File: config.mk
export PLATFORM = ihp-sg13g2
export DESIGN_NAME = ball_motion_ctrl_flat
export DESIGN_NICKNAME = d
export VERILOG_FILES = /design/src/rtl/ball_motion_ctrl_if.sv /design/src/rtl/ball_motion_ctrl.sv /design/src/flat_wrapper.sv
export SDC_FILE = /design/constraint.sdc
export NUM_CORES = 1
export LEC_CHECK = 0
export ABC_AREA = 1
export BUFFER_PORTS_ARGS = -buffer_cell sg13g2_buf_2
export CORE_UTILIZATION = 45
export DETAILED_ROUTE_END_ITERATION = 10
export GPL_TIMING_DRIVEN = 1
export PLACE_DENSITY = 0.72
export SLEW_MARGIN = 20
export SYNTH_ARGS = -nofsm -noshare
export SYNTH_HDL_FRONTEND = slang
export SYNTH_SLANG_ARGS = --single-unit
File: constraint.sdc
create_clock -name i_Clk -period 1.2 [get_ports i_Clk]
set_input_delay 0.12 -clock i_Clk [delete_from_list [all_inputs] [get_ports i_Clk]]
set_output_delay 0.12 -clock i_Clk [all_outputs]
set_load 0.01 [all_outputs]
File: src/rtl/ball_motion_ctrl_if.sv
// Bundle of the frame-pulse, control and ball-state signals that run between
// the VGA timing and control side (master) and ball_motion_ctrl (slave).
//   i_VReset  : one-cycle frame-start pulse from VGA timing
//   i_Start   : debounced start level
//   i_Pause   : debounced pause level
//   o_VReset  : gated frame pulse to the renderer
//   o_XDir    : horizontal direction, 1 = right
//   o_BallX   : tracked left-edge column (1-based)
//   o_Running : high while running
//   o_Bounce  : one-cycle pulse on a direction flip
interface ball_motion_ctrl_if;
  logic       i_VReset;
  logic       i_Start;
  logic       i_Pause;
  logic       o_VReset;
  logic       o_XDir;
  logic [9:0] o_BallX;
  logic       o_Running;
  logic       o_Bounce;

  modport master (
    output i_VReset, i_Start, i_Pause,
    input  o_VReset, o_XDir, o_BallX, o_Running, o_Bounce
  );

  modport slave (
    input  i_VReset, i_Start, i_Pause,
    output o_VReset, o_XDir, o_BallX, o_Running, o_Bounce
  );
endinterface

File: src/rtl/ball_motion_ctrl.sv
// Frame-rate motion controller for the bouncing-ball datapath.
// Gates the per-frame vertical-reset pulse to the renderer (one pixel step per
// axis per forwarded pulse), sequences IDLE/SERVE/RUN/PAUSED, and tracks the
// ball's horizontal position so it bounces off the left and right edges.
// Ports:
//   i_Clk   : pixel clock
//   i_Rst_n : asynchronous active-low reset
//   bus     : ball_motion_ctrl_if.slave (frame pulse, start/pause in;
//             gated pulse, direction, column, running, bounce out)
module ball_motion_ctrl #(
  parameter int H_VISIBLE    = 640,
  parameter int BALL_SIZE    = 10,
  parameter int START_X      = 316,
  parameter int FRAME_DIV    = 1,
  parameter int SERVE_FRAMES = 60
) (
  input  logic               i_Clk,
  input  logic               i_Rst_n,
  ball_motion_ctrl_if.slave  bus
);

  localparam logic [9:0] X_MAX      = 10'(H_VISIBLE - BALL_SIZE + 1);
  localparam logic [9:0] X_MIN      = 10'd1;
  localparam logic [9:0] X_START    = 10'(START_X);
  localparam logic [3:0] DIV_LAST   = 4'(FRAME_DIV - 1);
  localparam logic [7:0] SERVE_LAST = 8'(SERVE_FRAMES - 1);

  typedef enum logic [1:0] {
    IDLE   = 2'd0,
    SERVE  = 2'd1,
    RUN    = 2'd2,
    PAUSED = 2'd3
  } state_t;

  state_t     state;
  logic       start_q;
  logic       pause_q;
  logic [7:0] serve_cnt;
  logic [3:0] div;
  logic       start_edge;
  logic       pause_edge;

  // Edge registers reset to 1 so a level held through reset is not an edge.
  assign start_edge = bus.i_Start & ~start_q;
  assign pause_edge = bus.i_Pause & ~pause_q;

  always_ff @(posedge i_Clk or negedge i_Rst_n) begin
    if (!i_Rst_n) begin
      state         <= IDLE;
      start_q       <= 1'b1;
      pause_q       <= 1'b1;
      serve_cnt     <= 8'd0;
      div           <= 4'd0;
      bus.o_VReset  <= 1'b0;
      bus.o_XDir    <= 1'b1;
      bus.o_BallX   <= X_START;
      bus.o_Running <= 1'b0;
      bus.o_Bounce  <= 1'b0;
    end else begin
      start_q      <= bus.i_Start;
      pause_q      <= bus.i_Pause;
      bus.o_VReset <= 1'b0;
      bus.o_Bounce <= 1'b0;

      // o_VReset high means o_BallX was just stepped: check the new column
      // against the edge in the direction of travel and flip there.
      if (bus.o_VReset) begin
        if (bus.o_XDir && bus.o_BallX == X_MAX) begin
          bus.o_XDir   <= 1'b0;
          bus.o_Bounce <= 1'b1;
        end else if (!bus.o_XDir && bus.o_BallX == X_MIN) begin
          bus.o_XDir   <= 1'b1;
          bus.o_Bounce <= 1'b1;
        end
      end

      case (state)
        IDLE: begin
          // A frame pulse coinciding with the start edge is not counted.
          if (start_edge) begin
            serve_cnt <= 8'd0;
            state     <= SERVE;
          end
        end
        SERVE: begin
          // Count compared before increment: SERVE lasts SERVE_FRAMES pulses.
          if (bus.i_VReset) begin
            serve_cnt <= serve_cnt + 8'd1;
            if (serve_cnt == SERVE_LAST) begin
              state         <= RUN;
              div           <= 4'd0;
              bus.o_Running <= 1'b1;
            end
          end
        end
        RUN: begin
          // Pause takes priority over a coincident frame pulse.
          if (pause_edge) begin
            state         <= PAUSED;
            bus.o_Running <= 1'b0;
          end else if (bus.i_VReset) begin
            if (div == DIV_LAST) begin
              div          <= 4'd0;
              bus.o_VReset <= 1'b1;
              bus.o_BallX  <= bus.o_XDir ? (bus.o_BallX + 10'd1)
                                         : (bus.o_BallX - 10'd1);
            end else begin
              div <= div + 4'd1;
            end
          end
        end
        PAUSED: begin
          // Divider holds here so cadence resumes where it left off.
          if (pause_edge) begin
            state         <= RUN;
            bus.o_Running <= 1'b1;
          end
        end
        default: state <= IDLE;
      endcase
    end
  end

endmodule

File: src/flat_wrapper.sv
// flat-port wrapper written by rule: the top's interface ports become plain ports
module ball_motion_ctrl_flat 
#(
  parameter int H_VISIBLE    = 640,
  parameter int BALL_SIZE    = 10,
  parameter int START_X      = 316,
  parameter int FRAME_DIV    = 1,
  parameter int SERVE_FRAMES = 60
)
  (i_Clk, i_Rst_n, bus_i_VReset, bus_i_Start, bus_i_Pause, bus_o_VReset, bus_o_XDir, bus_o_BallX, bus_o_Running, bus_o_Bounce);
  ball_motion_ctrl_if bus_i ();
  input  logic i_Clk;
  input  logic i_Rst_n;
  input wire logic [$bits(bus_i.i_VReset)-1:0] bus_i_VReset;
  input wire logic [$bits(bus_i.i_Start)-1:0] bus_i_Start;
  input wire logic [$bits(bus_i.i_Pause)-1:0] bus_i_Pause;
  output wire logic [$bits(bus_i.o_VReset)-1:0] bus_o_VReset;
  output wire logic [$bits(bus_i.o_XDir)-1:0] bus_o_XDir;
  output wire logic [$bits(bus_i.o_BallX)-1:0] bus_o_BallX;
  output wire logic [$bits(bus_i.o_Running)-1:0] bus_o_Running;
  output wire logic [$bits(bus_i.o_Bounce)-1:0] bus_o_Bounce;
  assign bus_i.i_VReset = bus_i_VReset;
  assign bus_i.i_Start = bus_i_Start;
  assign bus_i.i_Pause = bus_i_Pause;
  assign bus_o_VReset = bus_i.o_VReset;
  assign bus_o_XDir = bus_i.o_XDir;
  assign bus_o_BallX = bus_i.o_BallX;
  assign bus_o_Running = bus_i.o_Running;
  assign bus_o_Bounce = bus_i.o_Bounce;
  ball_motion_ctrl #(.H_VISIBLE(H_VISIBLE), .BALL_SIZE(BALL_SIZE), .START_X(START_X), .FRAME_DIV(FRAME_DIV), .SERVE_FRAMES(SERVE_FRAMES)) u_core (.i_Clk(i_Clk), .i_Rst_n(i_Rst_n), .bus(bus_i));
endmodule
File: ihp-sg13g2_excerpts/config.mk
# Some lines of ihp-sg13g2/config.mk
# A value set with ?= is a default, which the design's own settings replace.
export DONT_USE_CELLS += \
sg13g2_lgcp_1 \
sg13g2_sighold \
sg13g2_slgcp_1 \
sg13g2_dfrbp_2
export IO_PLACER_V ?= Metal2
export IO_PLACER_H ?= Metal3
export CORE_MARGIN ?= 17.5
export PLACE_DENSITY ?= 0.65
export MIN_ROUTING_LAYER    ?= Metal2
export MAX_ROUTING_LAYER    ?= Metal5
File: ihp-sg13g2_excerpts/tech.lef
# Some lines of ihp-sg13g2/lef/sg13g2_tech.lef
LAYER Metal2
  TYPE ROUTING ;
  DIRECTION VERTICAL ;
  PITCH 0.48 ;
  WIDTH 0.20 ;
END Metal2
LAYER Metal3
  TYPE ROUTING ;
  DIRECTION HORIZONTAL ;
  PITCH 0.42 ;
  WIDTH 0.20 ;
END Metal3
LAYER Metal4
  TYPE ROUTING ;
  DIRECTION VERTICAL ;
  PITCH 0.48 ;
  WIDTH 0.20 ;
END Metal4
LAYER Metal5
  TYPE ROUTING ;
  DIRECTION HORIZONTAL ;
  PITCH 0.42 ;
  WIDTH 0.20 ;
END Metal5
# Some lines of ihp-sg13g2/lef/sg13g2_stdcell.lef
SITE CoreSite
  CLASS CORE ;
  SIZE 0.48 BY 3.78 ;
END CoreSite
File: ihp-sg13g2_excerpts/setRC.tcl
# Some lines of ihp-sg13g2/setRC.tcl
# Resistance in kohm and capacitance in pF, per um of wire. Final timing uses extracted values instead.
set_layer_rc -layer Metal2 -resistance 2.53519E-03 -capacitance 1.69121E-04
set_layer_rc -layer Metal3 -resistance 1.54329E-03 -capacitance 1.82832E-04
set_layer_rc -layer Metal4 -resistance 6.31424E-04 -capacitance 1.66454E-04
set_layer_rc -layer Metal5 -resistance 6.84051E-04 -capacitance 8.57431E-05
set_wire_rc -signal -resistance 2.07259E-03 -capacitance 1.73072E-04
set_wire_rc -clock -resistance 2.48603E-03 -capacitance 1.44812E-04
File: ihp-sg13g2_excerpts/cells.lib
/* Parts of the Liberty data used for synthesis and timing (excerpt, values as in the source).
   Cells: for some kinds of gate, the type with the most total area after synthesis. Some cells of
   the worst setup path after synthesis are included. Some of that path's arcs have their delay
   table, with only the index points near the path's slews and loads. Other cells, attributes and
   tables are omitted. */
/* ihp-sg13g2/lib/sg13g2_stdcell_typ_1p20V_25C.lib */
library (sg13g2_stdcell_typ_1p20V_25C) {
  delay_model : table_lookup;
  capacitive_load_unit (1,pf);
  leakage_power_unit : "1pW";
  time_unit : "1ns";
  voltage_unit : "1V";
  input_threshold_pct_fall : 50;
  input_threshold_pct_rise : 50;
  nom_temperature : 25;
  nom_voltage : 1.2;
  output_threshold_pct_fall : 50;
  output_threshold_pct_rise : 50;
  slew_lower_threshold_pct_fall : 20;
  slew_lower_threshold_pct_rise : 20;
  slew_upper_threshold_pct_fall : 80;
  slew_upper_threshold_pct_rise : 80;
  operating_conditions (sg13g2_stdcell_typ_1p20V_25C) {
    process : 1;
    temperature : 25;
    voltage : 1.2;
  }
  lu_table_template (TIMING_DELAY_7x7ds1) {
    variable_1 : input_net_transition;
    variable_2 : total_output_net_capacitance;
  }
  cell (sg13g2_dfrbpq_1) {
    area : 48.9888;
    cell_leakage_power : 510.516;
    pin (Q) {
      direction : "output";
      function : "IQ";
      timing () {
        related_pin : "CLK";
        timing_sense : non_unate;
        timing_type : rising_edge;
        cell_rise (TIMING_DELAY_7x7ds1) {
          index_1 ("0.0186, 0.0966");
          index_2 ("0.001, 0.0234");
          values ( \
            "0.156312, 0.221556", \
            "0.193883, 0.259702" \
          );
        }
      }
    }
    pin (CLK) {
      direction : "input";
      capacitance : 0.00276968;
    }
    pin (D) {
      direction : "input";
      capacitance : 0.00141962;
    }
    pin (RESET_B) {
      direction : "input";
      capacitance : 0.00508666;
    }
    ff (IQ,IQN) {
      clear : "RESET_B'";
      clocked_on : "CLK";
      next_state : "D";
    }
  }
  cell (sg13g2_inv_1) {
    area : 5.4432;
    cell_leakage_power : 63.0032;
    pin (Y) {
      direction : "output";
      function : "!(A)";
    }
    pin (A) {
      direction : "input";
      capacitance : 0.00286745;
    }
  }
  cell (sg13g2_inv_4) {
    area : 10.8864;
    pin (Y) {
      direction : "output";
      function : "!(A)";
      timing () {
        related_pin : "A";
        timing_sense : negative_unate;
        timing_type : combinational;
        cell_fall (TIMING_DELAY_7x7ds1) {
          index_1 ("0.0966, 0.174");
          index_2 ("0.001, 0.0936");
          values ( \
            "0.0319803, 0.117677", \
            "0.0399339, 0.151627" \
          );
        }
      }
    }
    pin (A) {
      direction : "input";
      capacitance : 0.0112211;
    }
  }
  cell (sg13g2_nand2_1) {
    area : 7.2576;
    cell_leakage_power : 81.2456;
    pin (Y) {
      direction : "output";
      function : "!(A*B)";
    }
    pin (A) {
      direction : "input";
      capacitance : 0.00288593;
    }
    pin (B) {
      direction : "input";
      capacitance : 0.00297812;
    }
  }
  cell (sg13g2_nand3_1) {
    area : 9.072;
    pin (Y) {
      direction : "output";
      function : "!(A*B*C)";
      timing () {
        related_pin : "A";
        timing_sense : negative_unate;
        timing_type : combinational;
        cell_fall (TIMING_DELAY_7x7ds1) {
          index_1 ("0.0186, 0.0966, 0.174");
          index_2 ("0.001, 0.0234");
          values ( \
            "0.0439296, 0.180243", \
            "0.0694206, 0.217081", \
            "0.0856332, 0.252329" \
          );
        }
      }
    }
    pin (A) {
      direction : "input";
      capacitance : 0.00287977;
    }
    pin (B) {
      direction : "input";
      capacitance : 0.00300949;
    }
    pin (C) {
      direction : "input";
      capacitance : 0.00297917;
    }
  }
  cell (sg13g2_nor2_1) {
    area : 7.2576;
    cell_leakage_power : 82.9235;
    pin (Y) {
      direction : "output";
      function : "!(A+B)";
      timing () {
        related_pin : "A";
        timing_sense : negative_unate;
        timing_type : combinational;
        cell_fall (TIMING_DELAY_7x7ds1) {
          index_1 ("0.0186, 0.0966, 0.174");
          index_2 ("0.001, 0.0234, 0.039");
          values ( \
            "0.025147, 0.0766595, 0.111257", \
            "0.0514367, 0.123247, 0.160424", \
            "0.0665129, 0.158645, 0.202051" \
          );
        }
      }
    }
    pin (A) {
      direction : "input";
      capacitance : 0.00304068;
    }
    pin (B) {
      direction : "input";
      capacitance : 0.00291906;
    }
  }
  cell (sg13g2_nor2_2) {
    area : 10.8864;
    pin (Y) {
      direction : "output";
      function : "!(A+B)";
      timing () {
        related_pin : "B";
        timing_sense : negative_unate;
        timing_type : combinational;
        cell_rise (TIMING_DELAY_7x7ds1) {
          index_1 ("0.0186, 0.0966");
          index_2 ("0.001, 0.0234");
          values ( \
            "0.0310609, 0.0993172", \
            "0.0515849, 0.133242" \
          );
        }
      }
    }
    pin (A) {
      direction : "input";
      capacitance : 0.00580332;
    }
    pin (B) {
      direction : "input";
      capacitance : 0.00560432;
    }
  }
  cell (sg13g2_nor3_2) {
    area : 16.3296;
    pin (Y) {
      direction : "output";
      function : "!(A+B+C)";
      timing () {
        related_pin : "C";
        timing_sense : negative_unate;
        timing_type : combinational;
        cell_rise (TIMING_DELAY_7x7ds1) {
          index_1 ("0.0966, 0.174, 0.3294");
          index_2 ("0.001, 0.0468");
          values ( \
            "0.0695274, 0.282839", \
            "0.0837911, 0.313448", \
            "0.103388, 0.372808" \
          );
        }
      }
    }
    pin (A) {
      direction : "input";
      capacitance : 0.00575969;
    }
    pin (B) {
      direction : "input";
      capacitance : 0.0057518;
    }
    pin (C) {
      direction : "input";
      capacitance : 0.00557185;
    }
  }
  cell (sg13g2_xnor2_1) {
    area : 14.5152;
    cell_leakage_power : 194.767;
    pin (Y) {
      direction : "output";
      function : "!(A^B)";
    }
    pin (A) {
      direction : "input";
      capacitance : 0.00562179;
    }
    pin (B) {
      direction : "input";
      capacitance : 0.00508831;
    }
  }
}
# Yosys cells after proc, flatten, opt, wreduce, memory -nomap -nowiden

Index checks and enable logic that the tools add are counted.

Flip-flop bits (word level): 30
Bits of input ports: 5
Output and inout bits: 14
Logic and storage cells: 77

Add/subtract/negate cells: 4
Equality and inequality tests: 13
Mux-type cells: 30
Bitwise logic cells: 5
Reduce and logical (&&, ||, !) cells: 15

Operators by type and width:

| operator                                                               | number |
|---|---|
| 4-bit two-way mux                                                      | 5 |
| 8-bit two-way mux                                                      | 2 |
| 8-bit case mux with 2 select lines                                     | 1 |
| 5-bit AND reduction                                                    | 3 |
| 1-bit two-way mux                                                      | 13 |
| 10-bit by 1-bit adder with 10-bit output, second input constant        | 1 |
| 10-bit by 1-bit equality test with 1-bit output, second input constant | 1 |
| 10-bit equality test, second input constant                            | 1 |
| 10-bit two-way mux                                                     | 1 |
| 2-bit two-way mux                                                      | 5 |
| 10-bit by 1-bit subtractor with 10-bit output, second input constant   | 1 |
| 8-bit by 1-bit adder with 8-bit output, second input constant          | 1 |
| 8-bit by 6-bit equality test with 1-bit output, second input constant  | 1 |
| 2-bit by 1-bit != test with 1-bit output, second input constant        | 4 |
| 2-bit case mux with 4 select lines                                     | 1 |
| 4-bit case mux with 2 select lines                                     | 1 |
| 2-bit != test, second input constant                                   | 3 |
| 2-bit nonzero test                                                     | 3 |
| 4-bit by 1-bit adder with 4-bit output, second input constant          | 1 |
| 2-bit equality test, second input constant                             | 2 |
| 4-bit zero test                                                        | 1 |
| 4-bit AND reduction                                                    | 1 |
| 1-bit NOT                                                              | 3 |
| 1-bit case mux with 3 select lines                                     | 1 |
| 8 further kinds                                                        | 10 |

# Logic depth before layout (Yosys ltp)

Depth in word-level cells: 5
Gate-level depth with buffers: 10
Mapped depth without buffers: 10

# Worst setup path after synthesis

No wires, ideal clock.

Kind: register to register
Start: reg u_core.state[1]
End: reg u_core.bus.o_BallX[8] (netlist name)
Arrival time: 0.939 ns
Required time: 1.078 ns
Slack: 0.139 ns
Stages on the path, launching flop included: 8
Clock period less this slack: 1.061 ns
Path through: dfrbpq_1 > inv_4 > nor2_2 > nand3_1 > nor3_2 > nand3_1 > nor3_1 > nor2_1

Word-level cells in the longest chain between the ends: 2

Ends and longest elaborated chain:

| what                                 | line                   | source |
|---|---|---|
| from (decl)                          | ball_motion_ctrl.sv:35 | `state_t state;` |
| from (signal assigned)               | ball_motion_ctrl.sv:49 | `state <= IDLE;` |
| from (signal assigned)               | ball_motion_ctrl.sv:82 | `state <= SERVE;` |
| from (signal assigned)               | ball_motion_ctrl.sv:90 | `state <= RUN;` |
| 2-bit equality test                  | ball_motion_ctrl.sv:77 | `case (state)` |
| 4-bit AND reduction (no source line) | -                      |  |

No other way between the ends.
A chain may end at the register's enable or synchronous reset.

# Worst setup path in the final report

Start: reg u_core.bus.o_XDir (netlist name)
End: reg u_core.bus.o_BallX[8] (netlist name)

Word-level cells in the longest chain between the ends: 1

Ends and longest elaborated chain:

| what               | line                    | source |
|---|---|---|
| 10-bit two-way mux | ball_motion_ctrl.sv:105 | `bus.o_BallX <= bus.o_XDir ? (bus.o_BallX + 10'd1)` |

No other way between the ends.

# The excerpt's cells in the synthesized netlist

Cells by type:

| cell type                     | number | area of all instances (µm²) |
|---|---|---|
| dfrbpq_1                      | 30     | 1469.7 |
| nand2_1                       | 29     | 210.5 |
| xnor2_1                       | 12     | 174.2 |
| inv_1                         | 30     | 163.3 |
| nor2_1                        | 19     | 137.9 |
| nand3_1                       | 15     | 136.1 |
| nor2_2                        | 4      | 43.5 |
| nor3_2                        | 1      | 16.3 |
| inv_4                         | 1      | 10.9 |
| types not in the excerpt (12) | 45     | 451.7 |
| all cells                     | 186    | 2814.1 |

# Cell delays on the worst setup path before layout

No wires, ideal clock.

Kind: register to register
Launch clock arrival: 0.0000 ns

Arcs:

| cell type | timing arc | edges        | input transition (ns) | load (pF) | cell delay (ns) | output arrival (ns) |
|---|---|---|---|---|---|---|
| dfrbpq_1  | CLK to Q   | rise to rise | 0.0000                | 0.0233    | 0.2123          | 0.2123 |
| inv_4     | A to Y     | rise to fall | 0.1029                | 0.0116    | 0.0427          | 0.2550 |
| nor2_2    | B to Y     | fall to rise | 0.0290                | 0.0152    | 0.0783          | 0.3332 |
| nand3_1   | A to Y     | rise to fall | 0.0833                | 0.0137    | 0.1478          | 0.4810 |
| nor3_2    | C to Y     | fall to rise | 0.1409                | 0.0088    | 0.1154          | 0.5964 |
| nand3_1   | A to Y     | rise to fall | 0.1079                | 0.0164    | 0.1753          | 0.7717 |
| nor3_1    | C to Y     | fall to rise | 0.1638                | 0.0030    | 0.1138          | 0.8855 |
| nor2_1    | A to Y     | rise to fall | 0.1001                | 0.0014    | 0.0535          | 0.9390 |

Arrival time: 0.9390 ns
Required time: 1.0780 ns
Slack: 0.1390 ns

==> metrics.txt <==
VDD IR max 3.54 mV; cell accounting for the most synthesized area dfrbpq_1; Initial Utilization 0.473; total design power 0.00281 W; GR Util Metal2 0.114; Fin Clk Skew 0.00492 ns; leading register cell type out of synthesis dfrbpq_1; CTS max path bufs 2; Cell Rows 20; outcome finished clean; Synth area leaders dfrbpq_1 (52%), nand2_1 (7.5%), xnor2_1 (6.2%); post-route cell area ~0.0032 mm²; Leakage between 150 and 200 nW; Skew-Pair Late Insertion Delay 0.22 ns; Least-Margin Pin Slew 0.243 ns; worst flop-to-flop path endpoint u_core.bus.o_BallX[8]; Die ar. 0.0130 mm²; layout cell share with drive strength beyond 1 0.159; number of global-route vias before repair about 1300; gr busiest metal Metal2; core area 0.00595 mm²; Syn Inst Count 186; critical path class flip-flop to flip-flop; RSZ-0062 raised after global routing yes; Synthesized Nets ~190; Max Cap Viol 0; final hold vios 0; final wirelength 4360 µm; post-detailed-route via-to-cell ratio approximately 5.6; Avg Inst Size Synth 15.1 µm²; RePlAce Congestion between 0.4 and 0.5; CTS tree built; critical path launch point type flip-flop; R2R Setup Slk 0.13 ns; crit path launch u_core.bus.o_XDir; area growth from synthesis to layout 14.0%; Worst Slack Setup Final approximately 0.13 ns; GR Util Metal4 0; clock slew at reported path FFs 0.04 ns; DIE HEIGHT 114 µm; Metal4 WL post-DR between 30 and 40 µm; fmax 938 MHz; Required @ worst endpoint 1.29 ns; H-tree depth 3; fin crit share 0.889; CP Max Fanout 8; Mapped Area roughly 0.0028 mm²; CTS root buf buf_4; WL Metal2 2160 µm; Data arrival, critical path 1.16 ns; Min Clock Period, post-route 1.07 ns; Register-to-Register Path Depth 8; pre-CTS setup slack 0.0759 ns; # IOs 19; synthesis-stage register bit count 30; register area share after synthesis 0.522; Clock Sinks 30; largest net degree at the start of global routing 9; worst min path class input pin to flip-flop; first-pass GRT wire length 7330 µm; reg2reg start u_core.bus.o_XDir; antenna violations before repair 0; global route overflow 0; min-delay src bus_i_Pause; Hold WS about 0.019 ns; Non-Filler Instances 227; CTS Buf Count 9; Cell variety after synth 21; yosys warns 1; end of the critical path u_core.bus.o_BallX[8]; Post-DRT Antenna Nets 0; hold path depth 2; Metal3 Usage GRT 0.0941; Post-synth top cells dfrbpq_1 (30), inv_1 (30), nand2_1 (29); placed cell area 0.00301 mm²; n_diodes 0; Pwr Density 877 mW/mm²; Routed wire per std cell 19.2 µm; post-synth top area share 0.522; Final Max Tran Viols 0; gr usage total 0.0515; CP endpoint kind flip-flop; max-fanout violation count 0; final setup fails 0; Residual DRC 0; final net count 232; 1st-pass router iterations 4; DR WL Metal3 between 2000 and 2500 µm; vias post-DR 1262; Placed Cells incl. Taps 211; Horiz. Die Dim roughly 110 µm; Rel. slew slack 0.903; I/O Buffers 18; Well Taps 0; DPL Wire Length 3340 µm; Iteration-0 DRC Markers 36
[state kept, by name, summed over array words and instances, names as in the netlist]
signal and count:
u_core.bus.o_XDir 1, u_core.start_q 1, u_core.div 4, u_core.bus.o_Running 1
u_core.bus.o_VReset 1, u_core.serve_cnt 8, u_core.bus.o_Bounce 1, u_core.pause_q 1
u_core.state 2, u_core.bus.o_BallX 10
[per-layer routing]
layer / part of all wire / vias to the layer above
Metal1: - / 701
Metal4: 0.0083 / 0
Metal3: 0.50 / 10
Metal2: 0.49 / 551
Metal5: 0 / -
[how the worst min path moves through the flow]
| stage | end | slack (ns) |
|---|---|---|
| final | u_core.pause_q | 0.02 |
| after global routing | u_core.pause_q | 0.003 |
| after CTS | u_core.start_q | 0.008 |
| after detailed placement | u_core.start_q | 0.24 |
| after global placement | u_core.start_q | 0.24 |
| after floorplan | u_core.pause_q | 0.17 |
[logic make-up after synthesis]
family	after synthesis	synth area share
AND/OR/NAND/NOR	88	0.265
buffers and inverters	32	0.0703
flip-flops	30	0.522
AO/OA/AOI/OAI	23	0.0754
XOR/XNOR	13	0.0671
[repair_timing]
item                                    in CTS  in global routing
hold buffers                                 0                  1
setup buffers                                0                  4
hold endpoints to repair                     0                  1
endpoints found under the setup margin       0                 11
gates resized for setup                      0                  1
[report_power, final]
group          internal, W  switching (W)  total (W)
registers          0.00158       0.000153    0.00173
clock network     0.000279       0.000237   0.000515
logic             0.000265       0.000301   0.000566
total              0.00212       0.000691    0.00281
[critical path: stages (launching register included)]
cell and delay, ns:
dfrbpq_1 0.28, buf_1 0.16, a21oi_1 0.08, a21oi_1 0.09, nand3_1 0.09, buf_4 0.10, nor2b_1 0.06, nor2b_1 0.04
nor2_1 0.05
[layout make-up]
| type | count | area [µm²] |
|---|---|---|
| inverter | 31 | 174 |
| multi-input combinational | 124 | 1150 |
| clock inverter | 2 | 10.9 |
| timing repair buffer | 31 | 274 |
| clock buffer | 9 | 131 |
| sequential | 30 | 1470 |
| fill | 346 | 2740 |
[cells in the final DEF, fill, tap and decap left out, drive strengths merged]
cell type and instances:
dfrbpq 30, nor2 23, dlygate4sd3 1, inv 33, a21oi 12, buf 39, nor4 3, a22oi 2
nand4 3, xnor2 12, xor2 1, nand3 15, nor3 4, o21ai 9, nand2 30, nand2b 2
nor2b 6, nand3b 2
[per-stage QoR]
step                 util   TNS, ns
floorplan               -         0
global placement    0.506         0
detailed placement  0.506         0
CTS                 0.530         0
global route        0.539  -0.00405
finish              0.539         0
Note: power is estimated with default switching activity, not from simulation.
